===== src/rtl/fetch_pkg.sv =====
// rtl/fetch_pkg.sv - shared types and constants for the instruction fetch stage
package fetch_pkg;

    typedef enum logic [1:0] {
        S_IDLE  = 2'd0,
        S_FETCH = 2'd1,
        S_DRAIN = 2'd2
    } fetch_state_e;

    localparam logic [31:0] RESET_PC_DEFAULT = 32'h8002_0000;
    localparam logic [31:0] NOP              = 32'h0000_0000;
    localparam logic [31:0] WORD_ALIGN_MASK  = 32'hFFFF_FFFC;

endpackage


===== src/rtl/fetch_pc.sv =====
// rtl/fetch_pc.sv - fetch PC register with increment/redirect mux and pending redirect target
module fetch_pc
    import fetch_pkg::*;
#(
    parameter logic [31:0] RESET_PC = RESET_PC_DEFAULT,
    parameter int unsigned PC_STEP  = 4
) (
    input  logic        clock,
    input  logic        reset_n,
    input  logic        i_redirect,
    input  logic [31:0] i_redirect_pc,
    input  logic        i_hold_target,
    input  logic        i_advance,
    input  logic        i_take_target,
    output logic [31:0] o_pc
);

    logic [31:0] r_pc;
    logic [31:0] r_target;
    logic [31:0] w_target;

    assign w_target = i_redirect_pc & WORD_ALIGN_MASK;
    assign o_pc     = r_pc;

    // A redirect either retargets the PC directly or, while an old request must still
    // drain, parks the target; the parked target is loaded once the drain completes.
    always_ff @(posedge clock or negedge reset_n) begin
        if (!reset_n) begin
            r_pc     <= RESET_PC;
            r_target <= RESET_PC;
        end else if (i_redirect) begin
            if (i_hold_target) begin
                r_target <= w_target;
            end else begin
                r_pc <= w_target;
            end
        end else if (i_advance) begin
            r_pc <= r_pc + 32'(PC_STEP);
        end else if (i_take_target) begin
            r_pc <= r_target;
        end
    end

endmodule


===== src/rtl/fetch.sv =====
// rtl/fetch.sv - single-outstanding instruction fetch stage with redirect and drain
module fetch
    import fetch_pkg::*;
#(
    parameter logic [31:0] RESET_PC = RESET_PC_DEFAULT,
    parameter int unsigned PC_STEP  = 4
) (
    input  logic        clock,
    input  logic        reset_n,
    input  logic        enable,
    input  logic        stall,
    input  logic        redirect,
    input  logic [31:0] redirect_pc,
    output logic        mem_req,
    output logic [31:0] mem_addr,
    input  logic        mem_ack,
    input  logic [31:0] mem_rdata,
    output logic [0:31] insn,
    output logic        insn_valid,
    output logic [31:0] insn_pc
);

    fetch_state_e r_state;
    fetch_state_e w_state_next;

    logic        r_busy;
    logic [0:31] r_insn;
    logic [31:0] r_insn_pc;
    logic        r_insn_valid;

    logic        w_slot_free;
    logic        w_issue;
    logic        w_pending_next;
    logic        w_accept;
    logic        w_drain_done;
    logic [31:0] w_pc;

    // A new request only starts when the output slot will be free next cycle and no
    // redirect is arriving; an outstanding request keeps mem_req up until its ack.
    assign w_slot_free    = !r_insn_valid || !stall;
    assign w_issue        = (r_state == S_FETCH) && enable && w_slot_free && !redirect && !r_busy;
    assign mem_req        = r_busy || w_issue;
    assign mem_addr       = w_pc;
    assign w_pending_next = mem_req && !mem_ack;
    assign w_accept       = (r_state == S_FETCH) && mem_req && mem_ack && !redirect;
    assign w_drain_done   = (r_state == S_DRAIN) && mem_ack && !redirect;

    assign insn       = r_insn;
    assign insn_pc    = r_insn_pc;
    assign insn_valid = r_insn_valid;

    fetch_pc #(
        .RESET_PC (RESET_PC),
        .PC_STEP  (PC_STEP)
    ) u_fetch_pc (
        .clock         (clock),
        .reset_n       (reset_n),
        .i_redirect    (redirect),
        .i_redirect_pc (redirect_pc),
        .i_hold_target (w_pending_next),
        .i_advance     (w_accept),
        .i_take_target (w_drain_done),
        .o_pc          (w_pc)
    );

    // State register plus the outstanding-request flag
    always_ff @(posedge clock or negedge reset_n) begin
        if (!reset_n) begin
            r_state <= S_IDLE;
            r_busy  <= 1'b0;
        end else begin
            r_state <= w_state_next;
            r_busy  <= w_pending_next;
        end
    end

    // Next state: a redirect that cannot complete this cycle drains the old request first
    always_comb begin
        w_state_next = r_state;
        case (r_state)
            S_IDLE: begin
                if (enable) begin
                    w_state_next = S_FETCH;
                end
            end
            S_FETCH: begin
                if (redirect && w_pending_next) begin
                    w_state_next = S_DRAIN;
                end else if (!enable && !w_pending_next) begin
                    w_state_next = S_IDLE;
                end
            end
            S_DRAIN: begin
                if (mem_ack) begin
                    w_state_next = S_FETCH;
                end
            end
            default: begin
                w_state_next = S_IDLE;
            end
        endcase
    end

    // Output slot: flush on redirect, load on an accepted ack, empty once decode takes it
    always_ff @(posedge clock or negedge reset_n) begin
        if (!reset_n) begin
            r_insn       <= NOP;
            r_insn_pc    <= '0;
            r_insn_valid <= 1'b0;
        end else if (redirect) begin
            r_insn_valid <= 1'b0;
        end else if (w_accept) begin
            r_insn       <= mem_rdata;
            r_insn_pc    <= mem_addr;
            r_insn_valid <= 1'b1;
        end else if (r_insn_valid && !stall) begin
            r_insn_valid <= 1'b0;
        end
    end

endmodule


===== config.mk =====
export PLATFORM = ihp-sg13g2
export DESIGN_NAME = fetch
export DESIGN_NICKNAME = d
export VERILOG_FILES = /design/src/rtl/fetch_pkg.sv /design/src/rtl/fetch_pc.sv /design/src/rtl/fetch.sv
export SDC_FILE = /design/constraint.sdc
export NUM_CORES = 1
export LEC_CHECK = 0
export BUFFER_PORTS_ARGS = -buffer_cell sg13g2_buf_2
export CAP_MARGIN = 20
export CELL_PAD_IN_SITES_DETAIL_PLACEMENT = 1
export CELL_PAD_IN_SITES_GLOBAL_PLACEMENT = 2
export CORE_ASPECT_RATIO = 0.6
export CORE_MARGIN = 20
export CORE_UTILIZATION = 33
export DETAILED_ROUTE_END_ITERATION = 6
export MAX_ROUTING_LAYER = Metal4
export PLACE_DENSITY_LB_ADDON = 0.1
export RECOVER_POWER = 100
export SYNTH_ARGS = -nofsm -noshare
export SYNTH_HDL_FRONTEND = slang
export SYNTH_SLANG_ARGS = --single-unit

===== constraint.sdc =====
create_clock -name clock -period 1.2 [get_ports clock]
set_input_delay 0.12 -clock clock [delete_from_list [all_inputs] [get_ports clock]]
set_output_delay 0.12 -clock clock [all_outputs]
set_load 0.005 [all_outputs]

-- Word level (Yosys, flattened, before mapping)
Index checks and enable logic that the tools add are counted.
- register bits after elaboration: 130
- latch bits: 0
- RAM bits: 0
- memory bits (read-only): 0
- input bits: 70
- output and inout port bits: 98
- word-level logic and storage cells: 56
- memories: 0
- add/subtract/negate cells: 1
- multipliers: 0
- divide/modulo/power cells: 0
- magnitude comparators: 0
- equality and inequality tests: 6
- shift-type cells: 0
- mux-type cells: 12
- bitwise gates (word level): 1
- reductions and logical operators: 29
- operators by type and width (operator ; number):
    $mux 32 ; 4
    $add 32x3->32 const B ; 1
    $logic_and 1x1->1 ; 13
    $mux 2 ; 4
    $logic_not 1->1 ; 7
    $ne 2x2->1 const B ; 3
    $pmux 2 s3 ; 1
    $reduce_and 2->1 ; 3
    $reduce_bool 3->1 ; 2
    $mux 1 ; 3
    $ne 3x1->1 const B ; 1
    $reduce_and 3->1 ; 1
    $eq 2x1->1 const B ; 1
    $eq 2x2->1 const B ; 1
    $logic_not 2->1 ; 1
    $logic_or 1x1->1 ; 2
    $not 1->1 ; 1

-- Depth between registers and ports, before layout
Gate-level depths: netlist of the first run.
- word-level depth: 12
- gate-level depth with buffers: 8
- depth with buffers taken out: 5

-- Hierarchy
A second synthesis of the first run with hierarchy kept.
- cell total of the unflattened synthesis: 530
- area total of the unflattened synthesis: 10903.9 sq um
- by module, submodules not included (module ; instances ; cells each ; area an instance (sq um) ; seq. area each (sq um)):
    fetch_pc ; 1 ; 369 ; 6079.4 ; 2939.3
    fetch ; 1 ; 161 ; 4824.5 ; 3331.2

-- Worst setup path before layout of the first run
OpenSTA, ideal clock, no wires.
- path type: reg-to-reg
- from: reg u_fetch_pc.r_pc[3], in the netlist u_fetch_pc.o_pc[3]
- to: reg u_fetch_pc.r_pc[25], in the netlist u_fetch_pc.o_pc[25]
- setup time: 0.132 ns
- data arrival time: 1.098 ns
- data required time: 1.068 ns
- slack: -0.031 ns
- stages on the path, launching flop included: 8
- buffers on the path: 2
- period minus slack after synthesis: 1.231 ns
- path through: dfrbpq_1 buf_8 and4_1 buf_8 nand4_1 nor3_2 a21o_2 nand4_1
- cells in the longest elaborated chain, start to end: 3
- ends and longest elaborated chain (element ; RTL line ; source):
    start, declared ; fetch_pc.sv:18 ; logic [31:0] r_pc;
    start signal, assigned ; fetch_pc.sv:35 ; r_pc <= w_target;
    start signal, assigned ; fetch_pc.sv:38 ; r_pc <= r_pc + 32'(PC_STEP);
    start signal, assigned ; fetch_pc.sv:40 ; r_pc <= r_target;
    $add 32x3->32 ; fetch_pc.sv:38 ;
    $mux 32 ; fetch_pc.sv:37 ; end else if (i_advance) begin
    $mux 32 ; fetch_pc.sv:31 ; end else if (i_redirect) begin
No other way between the ends.
A chain may end at the register's enable or synchronous reset.

-- Final worst setup path of the first run
- from: reg u_fetch_pc.r_pc[5], in the netlist u_fetch_pc.o_pc[5]
- to: reg u_fetch_pc.r_pc[20], in the netlist u_fetch_pc.o_pc[20]
The elaborated chain is that of the path after synthesis.

==> results of run 1 <==
## area by class of cell
class | instances | area share [%]
clock inverter | 2 | 0.0635
multi-input combinational | 382 | 26.2
tie | 4 | 0.169
clock buffer | 49 | 8.78
sequential | 126 | 36.1
inverter | 30 | 0.953
timing repair buffer | 401 | 27.7
## cells in the mapped netlist (15+ instances only)
library cell | number | area share, %
a21oi_1 | 21 | 1.7
and2_1 | 15 | 1.2
buf_1 | 16 | 1.0
buf_2 | 23 | 1.8
dfrbpq_1 | 126 | 55
inv_1 | 30 | 1.4
mux2_1 | 76 | 12
nand2_1 | 39 | 2.5
nand3_1 | 20 | 1.6
nand4_1 | 20 | 1.9
nor2_1 | 17 | 1.1
nor2b_1 | 15 | 1.2
nor3_1 | 20 | 1.6
o21ai_1 | 66 | 5.3
## registers in the layout, indices dropped and copies added (netlist names)
name	count
u_fetch_pc.o_pc	30
insn_pc	30
insn_valid	1
r_state	2
insn	32
u_fetch_pc.r_target	30
r_busy	1
## layout by cell type (no fill, tap or decap), types with 19 or more instances in the layout
cell type	n
mux2_1	76
inv_1	32
dfrbpq_1	117
buf_1	186
a21oi_1	19
buf_8	59
nand4_1	20
nand2_1	35
nand3_1	20
buf_2	100
buf_16	31
o21ai_1	66
dlygate4sd3_1	64
## logic make-up after synthesis
family,count (synthesis),synth area share (%)
AO/OA/AOI/OAI,115,10.1
AND/OR/NAND/NOR,190,15.9
buffers and inverters,86,6.98
flip-flops,126,54.6
other,1,0.0642
multiplexers,77,12.4
## through the flow
step	total power, mW	cells	area (um^2)
2_1_floorplan	8.81	598	11300
3_3_place_gp	10.2	852	13700
3_5_place_dp	10.3	852	13700
4_1_cts	16.0	970	16400
5_1_grt	16.6	994	17100
6_report	16.0	994	17100
## power by group through the flow
| stage | clock [mW] | combinational, mW | sequential, mW |
|---|---|---|---|
| 3_5_place_dp | 0 | 2.51 | 7.76 |
| 4_1_cts | 5.60 | 2.68 | 7.73 |
| 6_report | 5.56 | 2.67 | 7.74 |
| 2_1_floorplan | 0 | 1.12 | 7.69 |
| 3_3_place_gp | 0 | 2.45 | 7.73 |
| 5_1_grt | 5.83 | 2.97 | 7.84 |
## worst paths after layout
path | to | slack [ns] | start | cells past startpoint
max reg2reg | u_fetch_pc.o_pc[20] | -0.03 | u_fetch_pc.o_pc[5] | 7
min reg2reg | insn_pc[6] | 0.28 | insn_pc[6] | 2
min | r_state[0] | 0.04 | enable | 4
max in group asynchronous | u_fetch_pc.r_target[28] | 0.47 | reset_n | 3
min in group asynchronous | insn[24] | 0.28 | reset_n | 2
max | u_fetch_pc.o_pc[20] | -0.03 | u_fetch_pc.o_pc[5] | 7
## layer usage
layer / vias up / part of all wire [%]
Metal2: 2794 / 54
Metal5: - / 0
Metal4: 0 / 0.89
Metal1: 3014 / -
Metal3: 63 / 45
## worst max-delay path, cell delays in order, from the launching register on
cell and delay [ns]:
dfrbpq_2 0.19, and4_2 0.24, buf_1 0.09, nand4_1 0.16
buf_1 0.13, nor4_2 0.10, a221oi_1 0.09, o21ai_1 0.11
## timing repair
item	in CTS	in global routing
gates resized for setup	15	90
setup endpoints to repair	47	75
hold buffers	64	0
setup buffers	4	25
pin swaps	7	46
endpoints found under the hold margin	68	0
==> run_results.csv, run 1 <==
group,metric,value,unit
place,dp_slack,-0.0913,ns
die,placementRows,37,
cts,cts.clk_slew.worst_paths,0.03,ns
min_path,hold_path.class,"in -> reg",
grt,grt_pass1_vias,6472,
drt,drtPass1Iterations,4,
drt,route.metal3.wl,14800,um
synth,synth.yosys.warnings,1,
status,status,"complete, but fails checks",
die,taps,0,
pwr,p_leak,1080,nW
finish,area_growth,51.6,%
drt,drtIter0Drc,257,
pwr,power.switching,3.29,mW
pwr,p_int,12.7,mW
pwr,swShare,20.6,%
cts,cts.sinks,126,
timing,hold_viol,0,
timing,report.final.slew_viol_count,0,
die,start_util,33.9,%
drt,via_per_inst,5.91,
finish,antenna-diode-count,0,
die,dieWidth,279,um
setup_path,path_class,"reg -> reg",
cts,cts_tree,"done",
die,die_h,183,um
drt,ant_nets,0,
synth,syn_inst,595,
cts,cts-root-buf,"buf_8",
cts,cts_max_level,5,
pwr,seqPwrFrac,48.4,%
finish,final_nets,1064,
timing,setup_violations,10,
drt,drc,0,
setup_path,endpoint_kind,"register",
setup_path,cp-start-kind,"register",
timing,skew,0.00571,ns
job,drv_cap,0,
timing,slew_headroom,88.0,%
pwr,clockPowerShare,34.8,%
die,die-area,51100,um^2
synth,avgSynthCellArea,19.0,um^2
synth,ys_ff_latch,126,
grt,grt_most_used_layer,"Metal2",
pwr,power_density,932,nW/um^2
finish,layout-drive-gt1-share,24.3,%
finish,finish.utilization,51.4,%
cts,clock_latency,0.37,ns
grt,grt_pass1_wl,47900,um
setup_path,required,1.44,ns
grt,overflow,0,
finish,regArea,6190,um^2
timing,fin_crit_sh,103,%
finish,multi_input_area,4500,um^2
finish,fillerInstances,2156,
setup_path,critical_path_arrival,1.47,ns
drt,wl_per_cell,32.8,um
grt,antenna_found_initial,0,
drt,wl_metal4,291,um
timing,fmax,813,MHz
grt,track_usage,11.3,%
synth,ys.flop_type,"dfrbpq_1",
place,hpwl,24900,um
timing,drv_fanout,1,
cts,cts_buffers,49,
cts,max-clock-path-buffers,3,
timing,hold_ws,0.0430,ns
synth,netlist_area,11300,um^2
die,io_pins,168,
timing,timing.final.ws_setup,-0.0301,ns
pwr,irDropWorstVdd,13.1,mV
grt,grtUsagemetal2,19.5,%
grt,use_metal4,0,%
setup_path,cp_max_fo,4,
synth,yosys.cell_types.count,33,
grt,use_metal3,13.8,%
timing,worst_pin_slew,0.301,ns
grt,grt_max_degree,17,
place,place.gp.congestion,0.607,
status,violations,"max-fanout violations, negative setup slack",
timing,period_minus_slack,1.23,ns
timing,tns,-0.164,ns
drt,wirelength,32700,um
place,io_buffers,161,
drt,via_count,5871,
synth,ys_seq_area_share,54.6,%
timing,rsz0062_at_grt,"true",
drt,metal2_length,17500,um
pwr,power_frac_comb,16.7,%
die,coreArea,33400,um^2
(Power assumes the default switching activity.)
==> inputs of run 2 (changes only) <==
--- a/config.mk
+++ b/config.mk
@@ -13,6 +13,7 @@
 export CORE_MARGIN = 20
 export CORE_UTILIZATION = 33
 export DETAILED_ROUTE_END_ITERATION = 6
+export HOLD_SLACK_MARGIN = 0.12
 export MAX_ROUTING_LAYER = Metal4
 export PLACE_DENSITY_LB_ADDON = 0.1
 export RECOVER_POWER = 100
==> run_results.csv, run 2 (synthesis gave the netlist of run 1 again) <==
group,metric,value,unit
status,status,"complete, but fails checks",
status,violations,"max-fanout violations, negative setup slack",
cts,clock_latency,0.37,ns
die,placementRows,37,
timing,drv_fanout,1,
cts,cts.clk_slew.worst_paths,0.02,ns
pwr,irDropWorstVdd,12.1,mV
job,drv_cap,0,
finish,layout-drive-gt1-share,23.6,%
timing,rsz0062_at_grt,"true",
pwr,swShare,20.5,%
timing,setup_violations,9,
grt,track_usage,11.4,%
grt,overflow,0,
pwr,p_int,12.7,mW
die,die-area,51100,um^2
setup_path,cp_max_fo,4,
cts,cts-root-buf,"buf_8",
timing,fin_crit_sh,103,%
pwr,power_frac_comb,16.6,%
finish,fillerInstances,2163,
setup_path,critical_path_arrival,1.48,ns
place,hpwl,24900,um
die,die_h,183,um
setup_path,cp-start-kind,"register",
timing,fmax,806,MHz
drt,drtPass1Iterations,4,
drt,via_per_inst,5.89,
cts,cts.sinks,126,
drt,wl_per_cell,32.7,um
drt,wirelength,32500,um
grt,antenna_found_initial,0,
drt,ant_nets,0,
drt,drtIter0Drc,267,
place,io_buffers,161,
pwr,clockPowerShare,34.9,%
setup_path,required,1.44,ns
finish,area_growth,51.3,%
finish,largest_reg_flops,32,
setup_path,path_class,"reg -> reg",
finish,final_nets,1063,
finish,finish.utilization,51.2,%
die,start_util,33.9,%
timing,worst_pin_slew,0.296,ns
min_path,hold_path.class,"in -> reg",
timing,timing.final.ws_setup,-0.0409,ns
die,taps,0,
die,coreArea,33400,um^2
cts,max-clock-path-buffers,3,
pwr,p_leak,1080,nW
timing,skew,0.00487,ns
grt,grt_pass1_wl,47900,um
drt,drc,0,
pwr,power.switching,3.27,mW
cts,cts_max_level,5,
grt,grt_max_degree,17,
cts,cts_tree,"done",
timing,slew_headroom,88.2,%
die,dieWidth,279,um
pwr,power_density,932,nW/um^2
drt,via_count,5847,
timing,hold_viol,0,
place,place.gp.congestion,0.607,
pwr,seqPwrFrac,48.5,%
finish,antenna-diode-count,0,
finish,final_cell_mix,"buf_1 (183), dfrbpq_1 (116), buf_2 (100), mux2_1 (76), dlygate4sd3_1 (68)",
cts,cts_buffers,49,
grt,grt_pass1_vias,6492,
timing,period_minus_slack,1.24,ns
timing,report.final.slew_viol_count,0,
finish,mostFrequentLayoutCell,"buf_1",
die,io_pins,168,
setup_path,endpoint_kind,"register",
place,dp_slack,-0.0913,ns
## run 2: cell types whose count changed in the layout (fill, tap and decap cells not counted), moves of 2 or more
| cell | delta |
|---|---|
| dlygate4sd3_1 | +4 |
| buf_1 | -3 |
| nand2_1 | +2 |
| nand2_2 | -2 |
| nor4_1 | +2 |
| nor4_2 | -2 |
## run 2: cell type report
cell class	instances	area, um^2	share of cell area, %
clock buffer	49	1500	8.80
clock inverter	2	10.9	0.0637
inverter	30	163	0.955
multi-input combinational	382	4450	26.0
sequential	126	6190	36.2
tie	4	29.0	0.170
timing repair buffer	400	4750	27.8
## run 2: layer usage
layer | wire length (um) | global-route usage [%] | up-vias | part of all wire, %
Metal3 | 14800 | 13.9 | 55 | 46
Metal1 | - | - | 3011 | -
Metal2 | 17400 | 19.5 | 2781 | 54
Metal4 | 270 | 0 | 0 | 0.83
Metal5 | 0 | - | - | 0
## run 2: path summary, 6_finish.rpt
path                                           endpoint  cells past startpoint                from  slack [ns]
max in group asynchronous       u_fetch_pc.r_target[31]                      4             reset_n        0.15
min in group asynchronous                      insn[24]                      3             reset_n        0.62
worst max-delay path                u_fetch_pc.o_pc[19]                      7  u_fetch_pc.o_pc[5]       -0.04
worst min register to register               insn_pc[6]                      2          insn_pc[6]        0.28
worst max register to register      u_fetch_pc.o_pc[19]                      7  u_fetch_pc.o_pc[5]       -0.04
worst min-delay path                         r_state[0]                      6            redirect        0.18
## run 2: critical path, cell delays in order, from the launching register on
cell and delay [ns]:
dfrbpq_2 0.19, nand4_1 0.16, nor3_2 0.10, buf_2 0.11, nand4_1 0.18, buf_4 0.14, or4_1 0.17, nand4_1 0.06
## run 2: through the flow
stage | hold slack [ns] | total power [mW] | TNS (ns) | area [um^2] | instances
after global routing | 0.201 | 16.6 | -4.36 | 17100 | 993
after CTS | 0.171 | 16.0 | -0.856 | 16400 | 974
after floorplan | 0.173 | 8.81 | 0 | 11300 | 598
after global placement | 0.273 | 10.2 | -0.473 | 13700 | 852
after detailed placement | 0.277 | 10.3 | -2.00 | 13700 | 852
final | 0.183 | 15.9 | -0.135 | 17100 | 993
## run 2: power groups by stage
stage	combinational (mW)	sequential (mW)	clock (mW)
3_3_place_gp	2.45	7.73	0
3_5_place_dp	2.51	7.76	0
2_1_floorplan	1.12	7.69	0
5_1_grt	2.95	7.84	5.83
4_1_cts	2.69	7.73	5.60
6_report	2.65	7.73	5.56
## run 2: timing repair
action / in CTS / in global routing
setup buffers: 4 / 20
hold buffers: 68 / 0
gates resized for setup: 15 / 80
endpoints found under the setup margin: 47 / 76
pin swaps: 7 / 38
hold endpoints to repair: 97 / 0
==> inputs of run 3 (changes only) <==
--- a/config.mk
+++ b/config.mk
@@ -15,7 +15,7 @@
 export DETAILED_ROUTE_END_ITERATION = 6
 export HOLD_SLACK_MARGIN = 0.12
 export MAX_ROUTING_LAYER = Metal4
-export PLACE_DENSITY_LB_ADDON = 0.1
+export PLACE_DENSITY = 0.79
 export RECOVER_POWER = 100
 export SYNTH_ARGS = -nofsm -noshare
 export SYNTH_HDL_FRONTEND = slang
==> run_results.csv, run 3 (synthesis gave the netlist of run 1 again) <==
group,metric,value,unit
status,status,"complete, but fails checks",
status,violations,"max-fanout violations, negative setup slack",
setup_path,startpoint,"r_state[0]",
die,io_pins,168,
min_path,hold_path.class,"reg -> reg",
die,taps,0,
pwr,p_int,12.6,mW
setup_path,crit_buf_inv,3,
cts,cts_max_level,5,
pwr,p_leak,1080,nW
min_path,min-delay-start,"insn_pc[27]",
drt,drtPass1Iterations,4,
die,placementRows,37,
timing,slew_headroom,89.9,%
finish,area_growth,51.5,%
cts,cts.sinks,126,
setup_path,required,1.43,ns
setup_path,endpoint_kind,"register",
drt,wl_per_cell,33.1,um
finish,antenna-diode-count,0,
drt,metal2_length,18200,um
grt,antenna_found_initial,0,
grt,grt_pass1_vias,6534,
setup_path,path_cells,"nor2b_2 > buf_2 > and4_2 > buf_8 > buf_8 > and4_1 > a221oi_1 > o21ai_1",
min_path,hold_depth,2,
setup_path,cp_top_family,"simple AND/OR/NAND/NOR gates",
pwr,seqPwrFrac,48.6,%
finish,fillerInstances,2149,
timing,setup_violations,16,
setup_path,cpPeakStageDelay,0.22,ns
place,io_buffers,161,
setup_path,cp-start-kind,"register",
setup_path,path_class,"reg -> reg",
drt,wl_metal4,428,um
timing,rsz0062_at_grt,"true",
drt,wirelength,33500,um
timing,fin_crit_sh,106,%
die,coreArea,33400,um^2
die,die_h,183,um
setup_path,path_depth,8,
grt,overflow,0,
cts,cts_tree,"done",
setup_path,cp_max_fo,7,
setup_path,critical_path_arrival,1.49,ns
timing,hold_viol,0,
pwr,power.switching,3.33,mW
die,dieWidth,279,um
timing,skew,0.0121,ns
cts,cts_buffers,49,
cts,max-clock-path-buffers,3,
timing,timing.final.ws_setup,-0.0668,ns
setup_path,critPathSlowestCell,"and4_2",
grt,grt_max_degree,17,
cts,cts.clk_slew.worst_paths,0.02,ns
drt,via_per_inst,5.89,
setup_path,r2r-start,"r_state[0]",
cts,clock_latency,0.37,ns
finish,final_nets,1084,
pwr,power_frac_comb,16.4,%
drt,drc,0,
timing,drv_fanout,1,
finish,largest_reg_flops,32,
drt,route.metal3.wl,14900,um
pwr,swShare,20.8,%
die,start_util,33.9,%
place,hpwl,24700,um
place,place_inst,850,
timing,hold_ws,0.283,ns
finish,final_cell_mix,"buf_1 (196), dfrbpq_1 (113), buf_2 (110), mux2_1 (76), dlygate4sd3_1 (67)",
job,drv_cap,0,
die,die-area,51100,um^2
drt,drtIter0Drc,333,
grt,track_usage,11.4,%
finish,mostFrequentLayoutCell,"buf_1",
place,place.gp.congestion,0.625,
cts,cts-root-buf,"buf_8",
grt,grt_pass1_wl,48200,um
finish,finish.utilization,51.3,%
timing,fmax,789,MHz
pwr,irDropWorstVdd,8.99,mV
timing,report.final.slew_viol_count,0,
timing,period_minus_slack,1.27,ns
drt,ant_nets,0,
pwr,clockPowerShare,35.0,%
timing,worst_pin_slew,0.254,ns
setup_path,r2r_cells,8,
pwr,power_density,932,nW/um^2
drt,via_count,5974,
setup_path,cpMostUsedCell,"buf_8",
finish,layout-drive-gt1-share,25.4,%
finish,fin_cells,1014,
-- run 3: changes by cell type in the layout (fill, tap and decap cells not counted), moves of 4 or more --
cell / before / now
buf_16: 31 / 26
buf_4: 9 / 16
nor3_1: 14 / 18
nor3_2: 7 / 3
a21oi_2: 1 / 5
nor2_1: 17 / 12
buf_2: 100 / 110
a21oi_1: 20 / 16
nor2_2: 1 / 6
buf_1: 183 / 196
-- run 3: final cells by class --
class / instances / area (um^2) / share of cell area [%]
Sequential cell: 126 / 6200 / 36.2
Timing Repair Buffer: 421 / 4720 / 27.6
Multi-Input combinational cell: 382 / 4500 / 26.3
Clock buffer: 49 / 1500 / 8.78
Inverter: 30 / 165 / 0.964
Tie cell: 4 / 29.0 / 0.170
Clock inverter: 2 / 10.9 / 0.0636
-- run 3: metrics by stage --
stage	power, mW	area, um^2	worst slack, ns	setup TNS, ns
detailed placement	10.2	13500	-0.0891	-1.95
global route	16.6	17100	-0.164	-3.91
CTS	16.0	16400	-0.0429	-0.0835
global placement	10.1	13500	-0.0502	-0.338
floorplan	8.81	11300	0.00462	0
finish	16.0	17100	-0.0668	-0.433
-- run 3: layer usage --
layer / track usage, % / share of wire (%) / up-vias
Metal1: - / - / 3052
Metal2: 19.3 / 54 / 2845
Metal4: 0.0255 / 1.3 / 0
Metal3: 14.0 / 44 / 77
Metal5: - / 0 / -
-- run 3: final timing paths --
kind | slack, ns | to
worst min register to register | 0.28 | insn_pc[27]
worst max-delay path | -0.07 | u_fetch_pc.o_pc[22]
max in group asynchronous | 0.11 | r_busy
min in group asynchronous | 0.56 | insn_pc[11]
worst max register to register | -0.07 | u_fetch_pc.o_pc[22]
worst min-delay path | 0.28 | insn_pc[27]
-- run 3: worst reg2reg max path: stages (launching register included) --
cell and delay (ns):
dfrbpq_2 0.20, nor2b_2 0.11, buf_2 0.09, and4_2 0.22, buf_8 0.11, buf_8 0.07
and4_1 0.14, a221oi_1 0.04, o21ai_1 0.15
-- run 3: power groups by stage --
| stage | clock network (mW) | registers (mW) | logic (mW) |
|---|---|---|---|
| 2_1_floorplan | 0 | 7.69 | 1.12 |
| 3_3_place_gp | 0 | 7.73 | 2.37 |
| 3_5_place_dp | 0 | 7.78 | 2.43 |
| 4_1_cts | 5.63 | 7.76 | 2.63 |
| 5_1_grt | 5.86 | 7.86 | 2.88 |
| 6_report | 5.59 | 7.76 | 2.61 |
-- run 3: timing repair --
item                       in CTS  in global routing
hold buffers                   67                  0
setup buffers                  15                 33
resized for setup              47                 77
hold endpoints to repair       97                  0
pin swaps                      26                 43
setup endpoints to repair      49                 90
